Note: the PDK is modified. The flow below ran on ASAP7 with modified .lib files, in which the cells' delays, pin capacitances and power were randomly rescaled. The results are therefore not those of the original ASAP7. The other PDK files (.lef, .gds, wire RC) are unchanged.

## src/rtl/seq_mult_4x4.sv

```systemverilog
// Sequential 4x4 unsigned shift-and-add multiplier driving one 4-bit ripple-carry adder stage.
// Four iterations per operation, single-cycle start/done handshake, 8-bit registered product.

module rca4 (
  input  logic [3:0] a,
  input  logic [3:0] b,
  input  logic       cin,
  output logic [3:0] s,
  output logic       cout
);

  always_comb begin
    logic c;
    c = cin;
    s = 4'b0;
    for (int i = 0; i < 4; i++) begin
      s[i] = a[i] ^ b[i] ^ c;
      c    = (a[i] & b[i]) | (c & (a[i] ^ b[i]));
    end
    cout = c;
  end

endmodule

module seq_mult_4x4 (
  input  logic       clk,
  input  logic       rst,
  input  logic       start,
  input  logic [3:0] a,
  input  logic [3:0] b,
  output logic [7:0] p,
  output logic       busy,
  output logic       done
);

  typedef enum logic [1:0] {
    IDLE = 2'd0,
    RUN  = 2'd1,
    DONE = 2'd2
  } state_t;

  state_t      state, state_nxt;
  logic [3:0]  mcand;
  logic [3:0]  acc;
  logic [3:0]  mq;
  logic [1:0]  cnt;

  logic [3:0]  add_b;
  logic [3:0]  add_s;
  logic        add_cout;
  logic [8:0]  shift_in;
  logic [7:0]  shifted;

  // Partial product is either the multiplicand or zero, picked by the current multiplier LSB.
  assign add_b = mq[0] ? mcand : 4'b0;

  rca4 u_add (
    .a    (acc),
    .b    (add_b),
    .cin  (1'b0),
    .s    (add_s),
    .cout (add_cout)
  );

  // Carry is kept as bit 8 so the shift moves it into acc[3] rather than dropping it.
  assign shift_in = {add_cout, add_s, mq};
  assign shifted  = shift_in[8:1];

  always_ff @(posedge clk or posedge rst) begin
    if (rst) state <= IDLE;
    else     state <= state_nxt;
  end

  always_comb begin
    state_nxt = state;
    case (state)
      IDLE:    if (start) state_nxt = RUN;
      RUN:     if (cnt == 2'd3) state_nxt = DONE;
      DONE:    state_nxt = IDLE;
      default: state_nxt = IDLE;
    endcase
  end

  always_ff @(posedge clk or posedge rst) begin
    if (rst) begin
      mcand <= 4'b0;
      acc   <= 4'b0;
      mq    <= 4'b0;
      cnt   <= 2'b0;
      p     <= 8'h00;
    end else begin
      case (state)
        IDLE: begin
          if (start) begin
            mcand <= a;
            mq    <= b;
            acc   <= 4'b0;
            cnt   <= 2'b0;
          end
        end
        RUN: begin
          acc <= shifted[7:4];
          mq  <= shifted[3:0];
          cnt <= cnt + 2'd1;
          if (cnt == 2'd3) p <= shifted;
        end
        default: ;
      endcase
    end
  end

  assign busy = (state == RUN);
  assign done = (state == DONE);

endmodule

```

## config.mk

```make
export PLATFORM = asap7
export DESIGN_NAME = seq_mult_4x4
export DESIGN_NICKNAME = d
export VERILOG_FILES = /design/src/rtl/seq_mult_4x4.sv
export SDC_FILE = /design/constraint.sdc
export NUM_CORES = 1
export LEC_CHECK = 0
export ABC_AREA = 1
export CAP_MARGIN = 20
export CELL_PAD_IN_SITES_DETAIL_PLACEMENT = 0
export CELL_PAD_IN_SITES_GLOBAL_PLACEMENT = 1
export CORE_MARGIN = 2.5
export CORE_UTILIZATION = 53
export CORNER = TC
export DETAILED_ROUTE_END_ITERATION = 12
export DONT_BUFFER_PORTS = 1
export HOLD_SLACK_MARGIN = 8.0
export MAX_ROUTING_LAYER = M5
export PLACE_DENSITY_LB_ADDON = 0.1
export SLEW_MARGIN = 30
export SYNTH_ARGS = -nofsm -noshare
export SYNTH_HDL_FRONTEND = slang
export SYNTH_SLANG_ARGS = --single-unit
export TC_NLDM_LIB_FILES = /design/modified/asap7sc7p5t_AO_RVT_TT_nldm_211120.lib /design/modified/asap7sc7p5t_INVBUF_RVT_TT_nldm_220122.lib /design/modified/asap7sc7p5t_OA_RVT_TT_nldm_211120.lib /design/modified/asap7sc7p5t_SIMPLE_RVT_TT_nldm_211120.lib /design/modified/asap7sc7p5t_SEQ_RVT_TT_nldm_220123.lib
```

## constraint.sdc

```tcl
# times in ps, capacitances in fF
create_clock -name clk -period 230 [get_ports clk]
set_input_delay 23 -clock clk [delete_from_list [all_inputs] [get_ports clk]]
set_output_delay 23 -clock clk [all_outputs]
set_load 1 [all_outputs]
```

## asap7_excerpts/config.mk

```make
# From asap7/config.mk (excerpt)
# The design's config.mk overrides what is set with ?=.
export DONT_USE_CELLS          = *x1p*_ASAP7* *xp*_ASAP7*
export DONT_USE_CELLS          += SDF* ICG*
export MIN_ROUTING_LAYER       ?= M2
export MIN_CLK_ROUTING_LAYER   ?= M4
export MAX_ROUTING_LAYER       ?= M7
```

## asap7_excerpts/tech.lef

```lef
# From asap7/lef/asap7_tech_1x_201209.lef (excerpt)
LAYER M1
  TYPE ROUTING ;
  DIRECTION VERTICAL ;
  PITCH 0.036 ;
  WIDTH 0.018 ;
END M1
LAYER M2
  TYPE ROUTING ;
  DIRECTION HORIZONTAL ;
  WIDTH 0.018 ;
  PITCH 0.045 0.036 ;
END M2
LAYER M3
  TYPE ROUTING ;
  DIRECTION VERTICAL ;
  PITCH 0.036 ;
  WIDTH 0.018 ;
END M3
LAYER M4
  TYPE ROUTING ;
  DIRECTION HORIZONTAL ;
  PITCH 0.048 ;
  WIDTH 0.024 ;
END M4
LAYER M5
  TYPE ROUTING ;
  DIRECTION VERTICAL ;
  PITCH 0.048 ;
  WIDTH 0.024 ;
END M5
LAYER M6
  TYPE ROUTING ;
  DIRECTION HORIZONTAL ;
  PITCH 0.064 ;
  WIDTH 0.032 ;
END M6
LAYER M7
  TYPE ROUTING ;
  DIRECTION VERTICAL ;
  PITCH 0.064 ;
  WIDTH 0.032 ;
  TYPE ROUTING ;
  DIRECTION VERTICAL ;
END M7
# From asap7/lef/asap7sc7p5t_28_R_1x_220121a.lef (excerpt)
SITE asap7sc7p5t
  CLASS CORE ;
  SIZE 0.054 BY 0.270 ;
END asap7sc7p5t
```

## asap7_excerpts/setRC.tcl

```tcl
# From asap7/setRC.tcl (excerpt)
# Resistance in kohm and capacitance in fF, per um of wire. Final timing uses extracted values instead.
set_layer_rc -layer M2 -resistance 4.62311E-02 -capacitance 1.84542E-01
set_layer_rc -layer M3 -resistance 3.63251E-02 -capacitance 1.53955E-01
set_layer_rc -layer M4 -resistance 2.03083E-02 -capacitance 1.89434E-01
set_layer_rc -layer M5 -resistance 1.93005E-02 -capacitance 1.71593E-01
set_layer_rc -layer M6 -resistance 1.18619E-02 -capacitance 1.76146E-01
set_layer_rc -layer M7 -resistance 1.25311E-02 -capacitance 1.47030E-01
set_wire_rc -signal -resistance 3.23151E-02 -capacitance 1.73323E-01
set_wire_rc -clock -resistance 5.13971E-02 -capacitance 1.44549E-01
```

## asap7_excerpts/modified/cells.lib

```liberty
/* modified .lib (not the original values) */
/* An excerpt, not the whole library; the values are the modified ones that the flow read. Cells:
   for some kinds of gate, the type with the most instances after synthesis (run 1). It also covers
   part of the worst setup path after synthesis (run 1). Some of that path's arcs have their delay
   table, with only the index points near the path's slews and loads. Of an arc's conditions, only
   those that set its delay on the path are kept. Further tables are examples, with their first few
   index points only. Units and nominal conditions, the same in each file, are given once.
   Everything else is left out. */
/* /design/modified/asap7sc7p5t_AO_RVT_TT_nldm_211120.lib (modified) */
library (asap7sc7p5t_AO_RVT_TT_nldm_211120) {
  delay_model : table_lookup;
  capacitive_load_unit (1,ff);
  leakage_power_unit : "1pW";
  time_unit : "1ps";
  voltage_unit : "1V";
  nom_voltage : 0.7;
  lu_table_template (delay_template_7x7_x1) {
    variable_1 : input_net_transition;
    variable_2 : total_output_net_capacitance;
  }
  power_lut_template (power_template_7x7_x1) {
    variable_1 : input_transition_time;
    variable_2 : total_output_net_capacitance;
  }
  cell (AO22x2_ASAP7_75t_R) {
    area : 0.1458;
    pin (Y) {
      direction : output;
      function : "(A1 * A2) + (B1 * B2)";
      timing () {
        related_pin : "A1";
        timing_sense : positive_unate;
        timing_type : combinational;
        when : "(A2 * !B1 * B2)";
        cell_rise (delay_template_7x7_x1) {
          index_1 ("20, 40, 80");
          index_2 ("1.44, 2.88, 5.76");
          values ( \
            "15.4576, 17.746, 21.6632", \
            "17.9842, 20.302, 24.238", \
            "21.7915, 24.1843, 28.2107" \
          );
        }
      }
    }
    pin (A1) {
      direction : input;
      capacitance : 0.438767;
    }
    pin (A2) {
      direction : input;
      capacitance : 0.480463;
    }
    pin (B1) {
      direction : input;
      capacitance : 0.469654;
    }
    pin (B2) {
      direction : input;
      capacitance : 0.503006;
    }
  }
  cell (AOI21x1_ASAP7_75t_R) {
    area : 0.11664;
    leakage_power () {
      value : 82.5234;
    }
    pin (Y) {
      direction : output;
      function : "(!A1 * !B) + (!A2 * !B)";
      internal_power () {
        related_pin : "B";
        when : "(!A1 * !A2)";
        rise_power (power_template_7x7_x1) {
          index_1 ("5, 10");
          index_2 ("0.36, 0.72, 1.44");
          values ( \
            "0.279023, 0.283364, 0.288662", \
            "0.272703, 0.278103, 0.282988" \
          );
        }
      }
    }
    pin (A1) {
      direction : input;
      capacitance : 0.956767;
    }
    pin (A2) {
      direction : input;
      capacitance : 0.828429;
    }
    pin (B) {
      direction : input;
      capacitance : 0.975558;
    }
  }
}
/* /design/modified/asap7sc7p5t_INVBUF_RVT_TT_nldm_220122.lib (modified) */
library (asap7sc7p5t_INVBUF_RVT_TT_nldm_211120) {
  lu_table_template (delay_template_7x7_x1) {
    variable_1 : input_net_transition;
    variable_2 : total_output_net_capacitance;
  }
  cell (BUFx2_ASAP7_75t_R) {
    area : 0.0729;
    pin (Y) {
      direction : output;
      function : "A";
      timing () {
        related_pin : "A";
        timing_sense : positive_unate;
        timing_type : combinational;
        cell_rise (delay_template_7x7_x1) {
          index_1 ("5, 10");
          index_2 ("2.88, 5.76");
          values ( \
            "13.1166, 16.9866", \
            "14.2229, 18.1638" \
          );
        }
      }
    }
    pin (A) {
      direction : input;
      capacitance : 0.544965;
    }
  }
  cell (BUFx6f_ASAP7_75t_R) {
    area : 0.1458;
    leakage_power () {
      value : 225.1;
    }
    pin (Y) {
      direction : output;
      function : "A";
    }
    pin (A) {
      direction : input;
      capacitance : 1.22693;
    }
  }
  cell (INVx1_ASAP7_75t_R) {
    area : 0.04374;
    leakage_power () {
      value : 33.7648;
    }
    pin (Y) {
      direction : output;
      function : "!A";
      timing () {
        related_pin : "A";
        timing_sense : negative_unate;
        timing_type : combinational;
        cell_fall (delay_template_7x7_x1) {
          index_1 ("10, 20");
          index_2 ("1.44, 2.88");
          values ( \
            "6.80693, 9.94066", \
            "8.96078, 12.3291" \
          );
        }
      }
    }
    pin (A) {
      direction : input;
      capacitance : 0.768711;
    }
  }
}
/* /design/modified/asap7sc7p5t_OA_RVT_TT_nldm_211120.lib (modified) */
library (asap7sc7p5t_OA_RVT_TT_nldm_211120) {
  lu_table_template (delay_template_7x7_x1) {
    variable_1 : input_net_transition;
    variable_2 : total_output_net_capacitance;
  }
  cell (OAI21x1_ASAP7_75t_R) {
    area : 0.11664;
    leakage_power () {
      value : 109.266;
    }
    pin (Y) {
      direction : output;
      function : "(!A1 * !A2) + (!B)";
      timing () {
        related_pin : "A1";
        timing_sense : negative_unate;
        timing_type : combinational;
        cell_rise (delay_template_7x7_x1) {
          index_1 ("5, 10, 20");
          index_2 ("0.72, 1.44, 2.88");
          values ( \
            "10.2283, 13.0496, 18.6488", \
            "11.7301, 14.5797, 20.2143", \
            "14.8452, 17.8428, 23.497" \
          );
        }
      }
    }
    pin (A1) {
      direction : input;
      capacitance : 0.990036;
    }
    pin (A2) {
      direction : input;
      capacitance : 0.847722;
    }
    pin (B) {
      direction : input;
      capacitance : 1.11311;
    }
  }
}
/* /design/modified/asap7sc7p5t_SIMPLE_RVT_TT_nldm_211120.lib (modified) */
library (asap7sc7p5t_SIMPLE_RVT_TT_nldm_211120) {
  lu_table_template (delay_template_7x7_x1) {
    variable_1 : input_net_transition;
    variable_2 : total_output_net_capacitance;
  }
  power_lut_template (power_template_7x7_x1) {
    variable_1 : input_transition_time;
    variable_2 : total_output_net_capacitance;
  }
  cell (FAx1_ASAP7_75t_R) {
    area : 0.20412;
    leakage_power () {
      value : 165.507;
    }
    pin (CON) {
      direction : output;
      function : "(!A * !B) + (!A * !CI) + (!B * !CI)";
    }
    pin (SN) {
      direction : output;
      function : "(A * B * !CI) + (A * !B * CI) + (!A * B * CI) + (!A * !B * !CI)";
      timing () {
        related_pin : "B";
        timing_sense : positive_unate;
        timing_type : combinational;
        when : "(A * !CI)";
        cell_rise (delay_template_7x7_x1) {
          index_1 ("20, 40");
          index_2 ("0.72, 1.44");
          values ( \
            "20.4209, 27.4149", \
            "23.5644, 30.7168" \
          );
        }
      }
    }
    pin (A) {
      direction : input;
      capacitance : 1.77215;
    }
    pin (B) {
      direction : input;
      capacitance : 1.93681;
    }
    pin (CI) {
      direction : input;
      capacitance : 1.44963;
    }
  }
  cell (NAND2x1_ASAP7_75t_R) {
    area : 0.08748;
    leakage_power () {
      value : 55.6537;
    }
    pin (Y) {
      direction : output;
      function : "(!A) + (!B)";
      timing () {
        related_pin : "B";
        timing_sense : negative_unate;
        timing_type : combinational;
        cell_rise (delay_template_7x7_x1) {
          index_1 ("5, 10");
          index_2 ("1.44, 2.88, 5.76");
          values ( \
            "6.31543, 9.53926, 15.8538", \
            "7.24273, 10.4733, 16.8257" \
          );
        }
      }
      internal_power () {
        related_pin : "B";
        rise_power (power_template_7x7_x1) {
          index_1 ("5, 10");
          index_2 ("0.72, 1.44");
          values ( \
            "0.222979, 0.231849", \
            "0.214207, 0.221157" \
          );
        }
      }
    }
    pin (A) {
      direction : input;
      capacitance : 0.960478;
    }
    pin (B) {
      direction : input;
      capacitance : 0.960621;
    }
  }
  cell (NOR2x1_ASAP7_75t_R) {
    area : 0.08748;
    leakage_power () {
      value : 37.7489;
    }
    pin (Y) {
      direction : output;
      function : "(!A * !B)";
      timing () {
        related_pin : "A";
        timing_sense : negative_unate;
        timing_type : combinational;
        cell_fall (delay_template_7x7_x1) {
          index_1 ("10, 20");
          index_2 ("0.72, 1.44, 2.88");
          values ( \
            "7.33558, 9.06451, 12.4005", \
            "9.5627, 11.4988, 14.908" \
          );
        }
      }
    }
    pin (A) {
      direction : input;
      capacitance : 1.08147;
    }
    pin (B) {
      direction : input;
      capacitance : 1.09855;
    }
  }
  cell (OR2x2_ASAP7_75t_R) {
    area : 0.08748;
    leakage_power () {
      value : 72.0893;
    }
    pin (Y) {
      direction : output;
      function : "(A) + (B)";
      timing () {
        related_pin : "A";
        timing_sense : positive_unate;
        timing_type : combinational;
        cell_rise (delay_template_7x7_x1) {
          index_1 ("5, 10, 20");
          index_2 ("1.44, 2.88, 5.76");
          values ( \
            "12.8962, 15.2477, 19.4543", \
            "14.1258, 16.4884, 20.697", \
            "16.4729, 18.8051, 23.0118" \
          );
        }
      }
    }
    pin (A) {
      direction : input;
      capacitance : 0.567523;
    }
    pin (B) {
      direction : input;
      capacitance : 0.583256;
    }
  }
  cell (TIEHIx1_ASAP7_75t_R) {
    area : 0.04374;
    leakage_power () {
      value : 0.596246;
    }
    pin (H) {
      direction : output;
      function : "1";
    }
  }
}
/* /design/modified/asap7sc7p5t_SEQ_RVT_TT_nldm_220123.lib (modified) */
library (asap7sc7p5t_SEQ_RVT_TT_nldm_220123) {
  lu_table_template (delay_template_7x7) {
    variable_1 : input_net_transition;
    variable_2 : total_output_net_capacitance;
  }
  power_lut_template (passive_power_template_7x1) {
    variable_1 : input_transition_time;
  }
  cell (DFFASRHQNx1_ASAP7_75t_R) {
    area : 0.37908;
    leakage_power () {
      value : 219.302;
    }
    pin (QN) {
      direction : output;
      function : "IQN";
      timing () {
        related_pin : "CLK";
        timing_sense : non_unate;
        timing_type : rising_edge;
        cell_rise (delay_template_7x7) {
          index_1 ("5, 10");
          index_2 ("0.72, 1.44");
          values ( \
            "28.2073, 31.0599", \
            "29.1559, 32.0076" \
          );
        }
      }
    }
    pin (CLK) {
      direction : input;
      capacitance : 0.421238;
      internal_power () {
        when : "(!D * !RESETN * !SETN * !QN)";
        rise_power (passive_power_template_7x1) {
          index_1 ("5, 10");
          values ( \
            "0.304396, 0.301083" \
          );
        }
      }
    }
    pin (D) {
      direction : input;
      capacitance : 0.511128;
    }
    pin (RESETN) {
      direction : input;
      capacitance : 0.673209;
    }
    pin (SETN) {
      direction : input;
      capacitance : 0.9823;
    }
    ff (IQN,IQNN) {
      clear : "!SETN";
      clocked_on : "CLK";
      next_state : "!D";
      preset : "!RESETN";
    }
  }
}
```

# results with the modified .lib
# --- After elaboration in Yosys (flattened, before gate mapping) ---
# Index checks and enable logic that the tools add are counted.
word_totals:
  wordCells: 45
  ff_bits: 24
classes:
  eq_ne: 5
  add_sub_neg: 1
  n_bitwise: 17
  muxes: 10
  n_reduce_logical: 6
op_table:
  columns: ["operator", "count"]
  rows:
  - ["$pmux 4 s2", 2]
  - ["$mux 4", 3]
  - ["$pmux 2 s2", 2]
  - ["$reduce_and 2->1", 4]
  - ["$and 1x1->1", 7]
  - ["$xor 1x1->1", 7]
  - ["$mux 2", 3]
  - ["$eq 2x2->1 const B", 2]
  - ["$or 1x1->1", 3]
  - ["$add 2x1->2 const B", 1]
  - ["$eq 2x1->1 const B", 1]
  - ["$logic_not 2->1", 1]
  - ["$ne 2x1->1 const B", 1]
  - ["$ne 2x2->1 const B", 1]
  - ["$reduce_bool 2->1", 1]

# --- Depth between registers and ports, before layout ---
# Gate-level depths: netlist (run 1).
depth:
  ltp_word: 9
  ltp_mapped: 10
  mapped_depth_nobuf: 9

# --- Modules after synthesis ---
# From an unflattened synthesis (run 1), not the netlist that was laid out.
unflattened:
  hier_cells: 153
  hier_area_um2: 21.637
modules_own_cells:
  columns: ["mod", "area_per_inst_um2", "cells_each", "n_inst", "seq_area_each_um2"]
  rows:
  - ["seq_mult_4x4", 20.237, 141, 1, 9.098]
  - ["rca4", 1.400, 12, 1, 0.000]

# --- Worst setup path after synthesis (run 1) ---
# No wires, ideal clock.
synth_timing:
  path_kind: "flip-flop to flip-flop"
  start: "register mq[0]"
  end: "register acc[2]"
  arrival_time_ps: 152.1
  setup_ps: 10.0
  path_stages_with_launch: 10
  path_slack_ps: 67.9
  n_path_buf: 1
  path_cell_list: "DFFASRHQNx1 BUFx2 NOR2x1 NAND2x1 INVx1 FAx1 INVx1 FAx1 FAx1 AO22x2"
synth_via:
  elab_chain_cells: 8
  elab_cells_between_ends: 13
  classes_between: "mux (2); bitwise (11)"
synth_rtl:
  columns: ["element", "line", "rtl"]
  rows:
  - ["from (decl)", "45", "logic [3:0] mq;"]
  - ["from (signal assigned)", "103", "mq <= shifted[3:0];"]
  - ["$mux 4 *", "55", "assign add_b = mq[0] ? mcand : 4'b0;"]
  - ["$and 1x1->1 or $xor 1x1->1 (tied branches)", "18", "c = (a[i] & b[i]) | (c & (a[i] ^ b[i]));"]
  - ["$and 1x1->1", "18", null]
  - ["$or 1x1->1", "18", null]
  - ["$and 1x1->1", "18", null]
  - ["$or 1x1->1", "18", null]
  - ["$xor 1x1->1 *", "17", "s[i] = a[i] ^ b[i] ^ c;"]
  - ["via add_s[3]", "49", "logic [3:0] add_s;"]
  - ["$pmux 4 s2 *", "92", "case (state)"]
  - ["to (signal assigned)", "102", "acc <= shifted[7:4];"]
  - ["to (decl)", "44", "logic [3:0] acc;"]
# Mark *: on every way through the listed nets, which the timed path passes. The rest lies on a longest branch.
# A chain may end at the register's enable or synchronous reset.

# --- Worst setup path after layout (run 1) ---
# Same ends and word-level chain as after synthesis.

# --- Use of the excerpt's cells after synthesis (run 1) ---
synth_cells_by_type:
  columns: ["lib_cell", "count", "total_area_um2"]
  rows:
  - ["INVx1", 29, 1.268]
  - ["NAND2x1", 28, 2.449]
  - ["DFFASRHQNx1", 24, 9.098]
  - ["AOI21x1", 18, 2.100]
  - ["NOR2x1", 13, 1.137]
  - ["AO22x2", 4, 0.583]
  - ["FAx1", 3, 0.612]
  - ["OAI21x1", 2, 0.233]
  - ["BUFx6f", 1, 0.146]
  - ["OR2x2", 1, 0.087]
  - ["BUFx2", 1, 0.073]
  - ["TIEHIx1", 1, 0.044]
  - ["types not in the excerpt (7)", 12, 1.341]
  - ["all cells", 137, 19.173]

# --- Slew, load and delay along the worst setup path after synthesis (run 1) ---
# No wires, ideal clock.
synth_launch:
  path_kind: "flip-flop to flip-flop"
  launch_clk_at_ps: 0.0
synth_arcs:
  columns: ["lib_cell", "pins", "edge_in_out", "input_slew_ps", "output_load_fF", "arc_delay_ps"]
  rows:
  - ["DFFASRHQNx1", "CLK to QN", "rise to rise", 0.0, 0.54, 26.6]
  - ["BUFx2", "A to Y", "rise to rise", 9.5, 5.44, 17.6]
  - ["NOR2x1", "A to Y", "rise to fall", 17.6, 0.96, 9.7]
  - ["NAND2x1", "B to Y", "fall to rise", 9.8, 2.90, 10.5]
  - ["INVx1", "A to Y", "rise to fall", 17.7, 1.45, 8.5]
  - ["FAx1", "CI to CON", "fall to rise", 9.4, 0.77, 10.9]
  - ["INVx1", "A to Y", "rise to fall", 18.9, 1.45, 8.7]
  - ["FAx1", "CI to CON", "fall to rise", 9.6, 1.94, 16.0]
  - ["FAx1", "B to SN", "rise to rise", 28.8, 1.40, 28.5]
  - ["AO22x2", "A1 to Y", "rise to rise", 28.6, 0.51, 15.1]
synth_capture:
  arrival_time_ps: 152.1
  required_ps: 220.0
  path_slack_ps: 67.9

# results with the modified .lib
==> summary.txt, run 1 <==
Run status
  • Status: finished, final reports clean

Route
  • Total wire length: between 200 and 300 um
  • M4 Routed Length: around 38 um
  • M3 routed WL: 135 um
  • DRC violation total after the first TritonRoute iteration: 14
  • Post-detailed-route wirelength per cell: roughly 1.4 um
  • Top layer used by detailed routing: M5
  • Wire length on M2: between 100 and 150 um
  • Total number of vias: around 1200
  • Number of design rule violations left after detail routing: 0
  • Number of vias per cell after detailed routing: ~5.4
  • Detailed-routing iteration count for the pre-antenna-repair pass: 2
  • Remaining number of nets flagged by the antenna check after routing: 0

Clock tree
  • Clock slew seen by the registers of the worst setup and hold paths: around 26 ps
  • Number of H-tree branching levels: 1
  • Latest clock arrival within the worst-skew pair: about 31 ps
  • TritonCTS clock tree: built
  • Maximum clock path buffer count: 2
  • Total CTS buffers: 3
  • CTS Root Cell: BUFx2
  • Setup repair bufs after CTS: 0
  • Clock sink count: 24

Setup path
  • Data arrival time of the critical path: 196 ps
  • Critical Setup Path Class: flip-flop to flip-flop
  • Delay of the slowest cell on the worst path: 47 ps
  • Register-to-register setup slack: around 57 ps
  • Cell-by-cell listing of the critical path: NOR2x1, NAND2x1, INVx1, FAx1, INVx1, FAx1, FAx1, AO22x2
  • Cell with the largest stage delay on the worst path: DFFASRHQNx1
  • Max Fanout on Critical Path: 6
  • Endpoint kind of the worst setup timing path: flip-flop
  • Critical path data required time: roughly 250 ps
  • Critical path's most frequent cell: FAx1
  • Critical Path Start Type: flip-flop

Floorplan
  • Core region area: between 30 and 40 sq um
  • Die outline width: 11.0 um
  • Vertical die dimension: approximately 11 um
  • Die ar.: between 100 and 150 sq um
  • Num ports: 21
  • # rows: 21
  • Initial Util: 0.569

Synth
  • Post-synthesis cell area: 19.2 sq um
  • Cell count after synthesis: around 140
  • Yosys reg bits: 24
  • Area share of the largest cell type after synthesis: 0.475
  • Number of warnings printed during yosys synthesis: 1
  • Dominant cell type by area after synthesis: DFFASRHQNx1
  • Sequential fraction of the synthesis area: 0.475
  • Distinct cells, synth: 19
  • Synthesized area divided by synthesized cell count: about 0.14 sq um
  • Largest cells by area after synthesis: DFFASRHQNx1, NAND2x1, AOI21x1, INVx1, NOR2x1

Global routing
  • Overall fraction of global-route tracks in use: 0.0406
  • Aggregate global routing overflow: 0
  • Wire length of the first global-routing pass: approximately 500 um
  • Number of global-route vias before repair: 1095
  • Largest net degree at the start of global routing: 25

STA
  • Slew of the pin with the lowest slew margin: roughly 130 ps
  • Slew margin rel.: 0.597
  • Final clock skew: between 3 and 4 ps
  • Maximum operating frequency: approximately 5.8 GHz
  • Hold Violations, Final: 0
  • Fin Setup TNS: 0 ps
  • Max-slew violation count: 0
  • Unrepaired setup endpoints after global routing: no
  • Final clock period utilization by the worst path: 0.752
  • Number of setup violations in the final report: 0
  • Final WS setup: around 57 ps
  • Time the worst path needs with I/O delays and setup: 173 ps

Hold path
  • Worst min path class: input port to flip-flop

Finish
  • Fin nets: roughly 190
  • Layout overhead on the synthesized area: 16.4%
  • Antenna diode instance count: 0
  • Cell area after layout: around 22 sq um
  • Fraction of layout cells with a size suffix above 1: 0.161
  • Layout Cells excl Fill: about 220

Pwr
  • Reported leakage power: between 8 and 9 nW
  • Power per Cell Area: roughly 30000 nW/um^2
  • Worst-case vdd ir drop: 8.25 mV

Place
  • DP Area: between 20 and 25 sq um
  • Worst setup slack after placement: ~59 ps
  • Detailed placement HPWL: around 240 um
  • Number of port buffers: 0
  • Routability Congestion: 0.496
  • Cell total after placement: 199

Run
  • Max-cap violations: 0
[path summary, 6_finish.rpt]
kind / start / to / cells after the start
worst max-delay path: mq[0]$_DFFE_PP0P_ / acc[2]$_DFFE_PP0P_ / 8
max in group asynchronous: rst / state[0]$_DFFE_PP0P_ / 1
worst min register to register: mcand[3]$_DFFE_PP0P_ / mcand[3]$_DFFE_PP0P_ / 1
min in group asynchronous: rst / p[4]$_DFFE_PP0P_ / 1
worst max register to register: mq[0]$_DFFE_PP0P_ / acc[2]$_DFFE_PP0P_ / 8
worst min-delay path: b[0] / mq[0]$_DFFE_PP0P_ / 5
[metrics by stage]
step / total power [mW] / util / hold slack, ps
after floorplan: 0.606 / - / 26.5
after global placement: 0.624 / 0.626 / 26.8
after detailed placement: 0.629 / 0.626 / 27.2
after CTS: 0.680 / 0.663 / 9.65
after global routing: 0.704 / 0.663 / 8.35
final: 0.673 / 0.663 / 9.57
[sequential cells by signal, indices dropped and copies added (netlist names)]
| register | count |
|---|---|
| state | 2 |
| acc | 4 |
| mq | 4 |
| mcand | 4 |
| cnt | 2 |
| p | 8 |
[what timing repair did]
action | CTS | global route
hold buffers | 13 | 0
endpoints found under the hold margin | 9 | 0
resized for setup | 0 | 0
[critical path, delay by kind of cell, from the launching register on]
kind	cells	cell delay, ps
buf+inv	2	18
flops	1	47
simple gates	2	25
fa+ha+maj	3	59
compound gates	1	16
[synthesized netlist by cell type]
cell / number
BUFx2: 1
NAND2x1: 28
NAND2x2: 2
OR2x2: 1
BUFx3: 1
INVx2: 1
NOR2x1: 13
INVx5: 1
AO22x2: 4
DFFASRHQNx1: 24
NAND3x1: 3
BUFx6f: 1
AO21x1: 2
INVx3: 2
FAx1: 3
INVx1: 29
AOI21x1: 18
TIEHIx1: 1
OAI21x1: 2
[layer usage]
metal,up-vias,track usage
M3,63,0.0561
M7,-,-
M1,450,-
M4,14,0.0197
M5,0,0.0127
M2,631,0.0649
M6,0,-
[cell type report]
type / instances / area, sq um
fillers: 187 / 11.4
clock buffers: 3 / 0.219
tie cells: 24 / 1.05
clock inverters: 1 / 0.0583
flip-flops and latches: 24 / 9.10
repair buffers: 13 / 0.948
inverters: 33 / 1.57
multi-input cells: 76 / 8.15
well taps: 42 / 1.22
[report_power, final]
group | switching (mW) | internal (mW)
registers | 0.0476 | 0.239
clock network | 0.0355 | 0.0124
logic | 0.206 | 0.133
total | 0.289 | 0.384
[cell families after synthesis]
logic type,Yosys count,share of synthesized area
and+or+nand+nor,47,0.232
buffers and inverters,36,0.0981
AOI/OAI and AO/OA,26,0.161
DFF,24,0.475
adders and majority gates,3,0.0319
other,1,0.00228
[layout by cell type, fill, tap and decap left out, drive strengths merged]
master,count
INV,34
NAND2,30
DFFASRHQN,24
TIEHI,24
AOI21,18
BUF,16
NOR2,13
AO22,4
NAND3,3
FA,3
OAI21,2
AO21,2
OR2,1
Note: power is estimated with default switching activity, not from simulation.
==> inputs of run 2 (changes only) <==
--- a/config.mk
+++ b/config.mk
@@ -10,7 +10,7 @@
 export CELL_PAD_IN_SITES_DETAIL_PLACEMENT = 0
 export CELL_PAD_IN_SITES_GLOBAL_PLACEMENT = 1
 export CORE_MARGIN = 2.5
-export CORE_UTILIZATION = 53
+export CORE_UTILIZATION = 49
 export CORNER = TC
 export DETAILED_ROUTE_END_ITERATION = 12
 export DONT_BUFFER_PORTS = 1
==> constraint.sdc (replaced) <==
# times in ps, capacitances in fF
create_clock -name clk -period 160 [get_ports clk]
set_input_delay 16 -clock clk [delete_from_list [all_inputs] [get_ports clk]]
set_output_delay 16 -clock clk [all_outputs]
set_load 1 [all_outputs]
# results with the modified .lib
==> run 2 against run 1 <==
  * Total power increased by 53%
  * Non-clock buffer count up 14
  * Fmax grew 11%
  * Utilization is 2.3 points lower
  * Worst hold slack lost 2.5 ps
  * Final area is 5.7% higher
  * Critical path depth unchanged
  * Sequential cell count unchanged
  * Count of clock-buffer cells in the layout up 1
  * Sequential power rose by 40%
  * Clock skew is 0.16 ps lower
  * Sequential share of layout area fell by 2.2 points
==> summary.txt, run 2 (synthesis gave the netlist of run 1 again) <==
Global routing
  • Highest-utilization routing layer at the global route stage: M2
  • Wire length of the first global-routing pass: 535 um (+7.4%)
  • Aggregate global routing overflow: 0 (unchanged)
  • M4 track demand over resource: 0.0167 (-0.00301)
  • M3 Usage GRT: 0.0591 (+0.00299)
  • Number of global-route vias before repair: 1152 (+5.2%)
  • Overall fraction of global-route tracks in use: 0.0428 (+0.00216)
  • Largest net degree at the start of global routing: 25 (unchanged)
  • GR Util M2: 0.0714 (+0.00651)

STA
  • Slew of the pin with the lowest slew margin: 127 ps (-2.54 ps)
  • Final clock skew: 3.71 ps (-0.158 ps)
  • Number of setup violations in the final report: 0 (unchanged)
  • Max-slew violation count: 0 (unchanged)
  • Hold Violations, Final: 0 (unchanged)
  • Final clock period utilization by the worst path: 0.978 (+0.226)
  • Unrepaired setup endpoints after global routing: yes
  • Fin Setup TNS: 0 ps (unchanged)
  • Slew margin rel.: 0.604 (+0.00795)
  • Time the worst path needs with I/O delays and setup: 157 ps (-16.6 ps)
  • Maximum operating frequency: 6.39 GHz (+11%)

Pwr
  • Proportion of power drawn by combinational gates: 0.533 (+0.030)
  • Power share of the sequential group: 0.388 (-0.037)
  • Power per Cell Area: 43800 nW/um^2 (+45%)
  • Reported leakage power: 8.93 nW (+10%)
  • Net switching fraction of the power: 0.416 (-0.0129)
  • Reported net switching power: 430 uW (+49%)
  • Internal Dissipation: 603 uW (+57%)
  • Worst-case vdd ir drop: 11.6 mV (+40%)
  • Part of the power in the clock network: 0.080 (+0.009)

Route
  • Number of design rule violations left after detail routing: 0 (unchanged)
  • DRC violation total after the first TritonRoute iteration: 6 (-8)
  • Post-detailed-route wirelength per cell: 1.39 um (+0.27%)
  • Detailed-routing iteration count for the pre-antenna-repair pass: 3 (+1)
  • Remaining number of nets flagged by the antenna check after routing: 0 (unchanged)
  • Total number of vias: 1188 (+2.6%)
  • Number of vias per cell after detailed routing: 5.12 (-4.5%)
  • Total wire length: 322 um (+7.7%)

Finish
  • Fin nets: 203 (+7.4%)
  • Commonest cells after routing, fill and taps aside: INVx1, NAND2x1, BUFx2
  • Flip-flop count of the largest register after layout: 8 (unchanged)
  • Most frequent standard cell in the layout excluding fill and tap cells: INVx1
  • Antenna diode instance count: 0 (unchanged)
  • Layout overhead on the synthesized area: 23.0%
  • Cell area after layout: 23.6 sq um (+5.7%)
  • Filler cells: 203 (+8.6%)
  • Layout Cells excl Fill: 232 (+7.4%)
  • Register containing the most flip-flops in the final layout: p
  • Fraction of layout cells with a size suffix above 1: 0.223 (+0.0625)

Clock tree
  • Latest clock arrival within the worst-skew pair: 31 ps (about the same)
  • Resized cells post-CTS: 0 (unchanged)
  • Clock slew seen by the registers of the worst setup and hold paths: 27 ps (about the same)
  • CTS Root Cell: BUFx2
  • Number of H-tree branching levels: 1 (unchanged)
  • Total CTS buffers: 3 (unchanged)
  • Maximum clock path buffer count: 2 (unchanged)
  • Clock sink count: 24 (unchanged)
  • TritonCTS clock tree: built

Floorplan
  • # rows: 22 (+4.8%)
  • Die outline width: 11.3 um (+2.2%)
  • Core region area: 36.9 sq um (+9.5%)
  • Initial Util: 0.520 (-0.0495)
  • Vertical die dimension: 11.3 um (+2.2%)
  • Num ports: 21 (unchanged)
  • Die ar.: 127 sq um (+4.4%)

Setup path
  • Delay of the slowest cell on the worst path: 38 ps (-9 ps)
  • Data arrival time of the critical path: 179 ps (-17 ps)
  • Critical Setup Path Class: flip-flop to flip-flop
  • Endpoint kind of the worst setup timing path: flip-flop
  • Critical path data required time: 183 ps (-71 ps)
  • Cell-by-cell listing of the critical path: NOR2x1, NAND2x1, INVx1, FAx1, INVx1, FAx1, FAx1, AO22x2
  • Critical Path Start Type: flip-flop
  • Max Fanout on Critical Path: 3 (-3)
  • Cell with the largest stage delay on the worst path: DFFASRHQNx1
  • Critical path's most frequent cell: FAx1

Run
  • Max-cap violations: 0 (unchanged)

Hold path
  • Worst min path class: input port to flip-flop

Place
  • Cell total after placement: 205 (+3.0%)
  • Routability Congestion: 0.533 (+7.5%)
  • Detailed placement HPWL: 246 um (+3.4%)
  • DP Area: 21.5 sq um (+1.9%)
  • Number of port buffers: 0 (unchanged)

Run status
  • Status: finished, final reports clean
==> run 2: cell types whose count changed in the layout (fill, tap and decap cells not counted), sizes merged <==
cell / change
BUF: +15
INV: -1
==> run 2: timing repair <==
item	in CTS	in global routing
hold buffers	22	0
setup buffers	0	1
hold endpoints to repair	9	0
setup endpoints to repair	0	1
==> run 2: worst max-delay path: cells and delay by family (launching register included) <==
kind                     cells  cell delay (ps)
buffers and inverters        2               16
AO/OA/AOI/OAI                1               16
adder cells (fa/ha/maj)      3               59
flip-flops                   1               38
AND/OR/NAND/NOR              2               18
==> run 2: per-stage QoR <==
| stage | util | power (mW) | hold slack (ps) | worst slack [ps] |
|---|---|---|---|---|
| 2_1_floorplan | - | 0.871 | 19.5 | 0.172 |
| 3_3_place_gp | 0.583 | 0.914 | 19.8 | 12.1 |
| 3_5_place_dp | 0.583 | 0.921 | 20.0 | 6.98 |
| 4_1_cts | 0.637 | 1.04 | 8.29 | 5.15 |
| 5_1_grt | 0.640 | 1.08 | 8.78 | -2.07 |
| 6_report | 0.640 | 1.03 | 7.03 | 3.50 |
==> run 2: path summary, 6_finish.rpt <==
path	cells after the start	startpoint	slack [ps]	endpoint
worst min register to register	1	cnt[1]$_DFFE_PP0P_	31	cnt[1]$_DFFE_PP0P_
worst max-delay path	8	mq[0]$_DFFE_PP0P_	3	acc[2]$_DFFE_PP0P_
min in group asynchronous	1	rst	10	p[7]$_DFFE_PP0P_
worst max register to register	8	mq[0]$_DFFE_PP0P_	3	acc[2]$_DFFE_PP0P_
max in group asynchronous	1	rst	129	state[0]$_DFFE_PP0P_
worst min-delay path	3	start	7	mq[0]$_DFFE_PP0P_
==> run 2: metal layers <==
metal | vias to the layer above | wire length (um) | part of all wire
M1 | 478 | - | -
M2 | 650 | 125 | 0.39
M3 | 47 | 144 | 0.45
M4 | 13 | 33 | 0.10
M5 | 0 | 19 | 0.059
M6 | 0 | 0 | 0
M7 | - | 0 | 0
==> run 2: power groups by stage <==
stage / Combinational, mW / Sequential, mW / Clock, mW
after detailed placement: 0.512 / 0.409 / 0
after global routing: 0.587 / 0.406 / 0.0880
after floorplan: 0.473 / 0.397 / 0
final: 0.550 / 0.401 / 0.0821
after CTS: 0.551 / 0.402 / 0.0849
after global placement: 0.507 / 0.407 / 0
==> run 2: layout make-up <==
type / instances / area, sq um / area share
Clock buffer: 4 / 0.394 / 0.0167
Sequential cell: 24 / 9.10 / 0.386
Timing Repair Buffer: 27 / 2.04 / 0.0865
Tie cell: 24 / 1.05 / 0.0445
Tap cell: 44 / 1.28 / 0.0544
Inverter: 33 / 1.57 / 0.0667
Multi-Input combinational cell: 76 / 8.15 / 0.345
==> inputs of run 3 (changes only) <==
--- a/config.mk
+++ b/config.mk
@@ -10,7 +10,7 @@
 export CELL_PAD_IN_SITES_DETAIL_PLACEMENT = 0
 export CELL_PAD_IN_SITES_GLOBAL_PLACEMENT = 1
 export CORE_MARGIN = 2.5
-export CORE_UTILIZATION = 49
+export CORE_UTILIZATION = 44
 export CORNER = TC
 export DETAILED_ROUTE_END_ITERATION = 12
 export DONT_BUFFER_PORTS = 1
==> constraint.sdc (replaced) <==
# times in ps, capacitances in fF
create_clock -name clk -period 130 [get_ports clk]
set_input_delay 13 -clock clk [delete_from_list [all_inputs] [get_ports clk]]
set_output_delay 13 -clock clk [all_outputs]
set_load 1 [all_outputs]
# results with the modified .lib
==> run 3 against run 2 <==
  * Utilization down 2.3 points
  * Final area increased by 6.0%
  * Via count rose by 5.0%
  * Critical path type unchanged
  * Combinational power up 36%
  * Sequential cell count stayed put
  * The flow now finishes with violations (setup timing)
  * Fmax increased by 4.1%
  * Clock skew rose by 0.18 ps
==> summary.txt, run 3 (synthesis gave the netlist of run 1 again) <==
Run status
  • Status: complete, but fails checks
  • Failing checks: setup timing

Finish
  • Antenna diode instance count: 0 (unchanged)
  • Area used by multi-input combinational logic: 8.34 sq um (+2.3%)
  • Area taken by flip-flops and latches: 9.10 sq um (unchanged)
  • Fin nets: 218 (+7.4%)
  • Post-route core utilization: 0.616 (-0.0233)
  • Most frequent standard cell in the layout excluding fill and tap cells: BUFx2
  • Fraction of layout cells with a size suffix above 1: 0.291 (+0.0672)
  • Filler cells: 224 (+10%)
  • Commonest cells after routing, fill and taps aside: BUFx2, INVx1, NAND2x1
  • Layout overhead on the synthesized area: 30.4%
  • Flip-flop count of the largest register after layout: 8 (unchanged)
  • Register containing the most flip-flops in the final layout: p

Pwr
  • Reported leakage power: 9.71 nW (+8.8%)
  • Power per Cell Area: 53100 nW/um^2 (+21%)
  • Reported net switching power: 557 uW (+29%)
  • Proportion of power drawn by combinational gates: 0.565 (+0.032)
  • Internal Dissipation: 771 uW (+28%)
  • Power share of the sequential group: 0.369 (-0.019)
  • Worst-case vdd ir drop: 15.3 mV (+32%)
  • Part of the power in the clock network: 0.066 (-0.014)
  • Net switching fraction of the power: 0.419 (+0.00294)

Clock tree
  • Maximum clock path buffer count: 2 (unchanged)
  • CTS Root Cell: BUFx2
  • Clock sink count: 24 (unchanged)
  • Latest clock arrival within the worst-skew pair: 31 ps (about the same)
  • Clock slew seen by the registers of the worst setup and hold paths: 27 ps (about the same)
  • TritonCTS clock tree: built
  • Number of H-tree branching levels: 1 (unchanged)
  • Total CTS buffers: 3 (unchanged)

Setup path
  • Endpoint kind of the worst setup timing path: flip-flop
  • R2R depth: 8 (unchanged)
  • Critical path data required time: 154 ps (-28 ps)
  • Critical Setup Path Class: flip-flop to flip-flop
  • Critical Path Start Type: flip-flop
  • Max Fanout on Critical Path: 2 (-1)
  • Data arrival time of the critical path: 175 ps (-5 ps)

Hold path
  • Worst min path class: input port to async pin

Floorplan
  • Vertical die dimension: 11.6 um (+3.1%)
  • Die outline width: 11.6 um (+3.1%)
  • Core region area: 40.6 sq um (+10%)
  • Initial Util: 0.473 (-0.0473)
  • Num ports: 21 (unchanged)
  • Die ar.: 135 sq um (+6.2%)
  • # rows: 23 (+4.5%)

Route
  • M4 Routed Length: 31 um (-6.1%)
  • M3 routed WL: 166 um (+15%)
  • Total wire length: 344 um (+6.8%)
  • Total number of vias: 1247 (+5.0%)
  • DRC violation total after the first TritonRoute iteration: 24 (+18)
  • Wire length on M2: 129 um (+3.2%)
  • Number of vias per cell after detailed routing: 5.01 (-2.2%)
  • Post-detailed-route wirelength per cell: 1.38 um (-0.46%)
  • Detailed-routing iteration count for the pre-antenna-repair pass: 2 (-1)
  • Remaining number of nets flagged by the antenna check after routing: 0 (unchanged)
  • Number of design rule violations left after detail routing: 0 (unchanged)

STA
  • Unrepaired setup endpoints after global routing: yes
  • Worst hold-check slack: 9.00 ps (+1.97 ps)
  • Slew of the pin with the lowest slew margin: 56.2 ps (-70.3 ps)
  • Slew margin rel.: 0.824 (+0.220)
  • Time the worst path needs with I/O delays and setup: 150 ps (-6.23 ps)
  • Final clock skew: 3.89 ps (+0.184 ps)
  • Final clock period utilization by the worst path: 1.16 (+0.178)
  • Maximum operating frequency: 6.65 GHz (+4.1%)
  • Final WS setup: -20.3 ps (-23.8 ps)
  • Number of setup violations in the final report: 5 (+5)
  • Max-slew violation count: 0 (unchanged)
  • Hold Violations, Final: 0 (unchanged)

Global routing
  • M3 Usage GRT: 0.0640 (+0.00485)
  • M4 track demand over resource: 0.0159 (-0.000826)
  • Number of global-route vias before repair: 1205 (+4.6%)
  • Largest net degree at the start of global routing: 25 (unchanged)
  • Highest-utilization routing layer at the global route stage: M2
  • Overall fraction of global-route tracks in use: 0.0420 (-0.000743)
  • GR Util M2: 0.0656 (-0.00588)
  • Aggregate global routing overflow: 0 (unchanged)
  • Wire length of the first global-routing pass: 570 um (+6.5%)

Run
  • Max-cap violations: 0 (unchanged)

Place
  • Routability Congestion: 0.545 (+2.2%)
  • Number of port buffers: 0 (unchanged)
  • Detailed placement HPWL: 260 um (+5.8%)
run 3: cell types whose count changed in the layout (fill, tap and decap cells not counted), sizes merged:
cell and delta:
BUF +14, INV +1
run 3: repair_timing:
| item | in CTS | in global routing |
|---|---|---|
| endpoints found under the hold margin | 33 | 3 |
| pin swaps | 1 | 2 |
| hold buffers | 27 | 1 |
| setup buffers | 2 | 2 |
| endpoints found under the setup margin | 6 | 9 |
| resized for setup | 1 | 3 |
run 3: through the flow:
step | instance area, sq um | instances | power, mW | setup TNS (ps) | setup WS, ps
after detailed placement | 22.1 | 213 | 1.17 | -42.2 | -19.2
after global routing | 25.0 | 249 | 1.39 | -79.5 | -25.0
after floorplan | 20.2 | 160 | 1.07 | -80.0 | -26.3
final | 25.0 | 249 | 1.33 | -48.3 | -20.3
after CTS | 24.6 | 246 | 1.31 | -46.7 | -20.3
after global placement | 22.1 | 213 | 1.16 | -25.4 | -13.2
run 3: power groups by stage:
stage | Clock (mW) | Combinational (mW) | Sequential, mW
floorplan | 0 | 0.584 | 0.489
global placement | 0 | 0.662 | 0.496
detailed placement | 0 | 0.670 | 0.499
CTS | 0.0876 | 0.733 | 0.489
global route | 0.0929 | 0.797 | 0.496
finish | 0.0871 | 0.750 | 0.490
run 3: worst paths after layout:
kind | start | end | slack, ps
min in group clk | a[0] | mcand[0]$_DFFE_PP0P_ | 11
worst min register to register | cnt[1]$_DFFE_PP0P_ | cnt[1]$_DFFE_PP0P_ | 31
max in group asynchronous | rst | state[0]$_DFFE_PP0P_ | 103
worst max-delay path | mq[0]$_DFFE_PP0P_ | acc[2]$_DFFE_PP0P_ | -20
worst max register to register | mq[0]$_DFFE_PP0P_ | acc[2]$_DFFE_PP0P_ | -20
worst min-delay path | rst | p[4]$_DFFE_PP0P_ | 9
run 3: critical path, cell delays in order (launching register included):
cell,delay [ps]
DFFASRHQNx1,36
NOR2x1,10
NAND2x1,8
INVx1,8
FAx1,11
INVx1,9
FAx1,14
FAx1,30
AO22x2,16
run 3: metal layers:
metal / vias to the layer above / part of all wire
M1: 507 / -
M2: 682 / 0.38
M3: 45 / 0.48
M4: 13 / 0.090
M5: 0 / 0.047
M6: 0 / 0
M7: - / 0
run 3: cell type report:
class	instances	share of cell area
clock buffer	3	0.00875
clock inverter	1	0.00233
inverter	33	0.0630
multi-input combinational	76	0.334
sequential	24	0.364
tap	46	0.0536
tie	24	0.0420
timing repair buffer	42	0.133
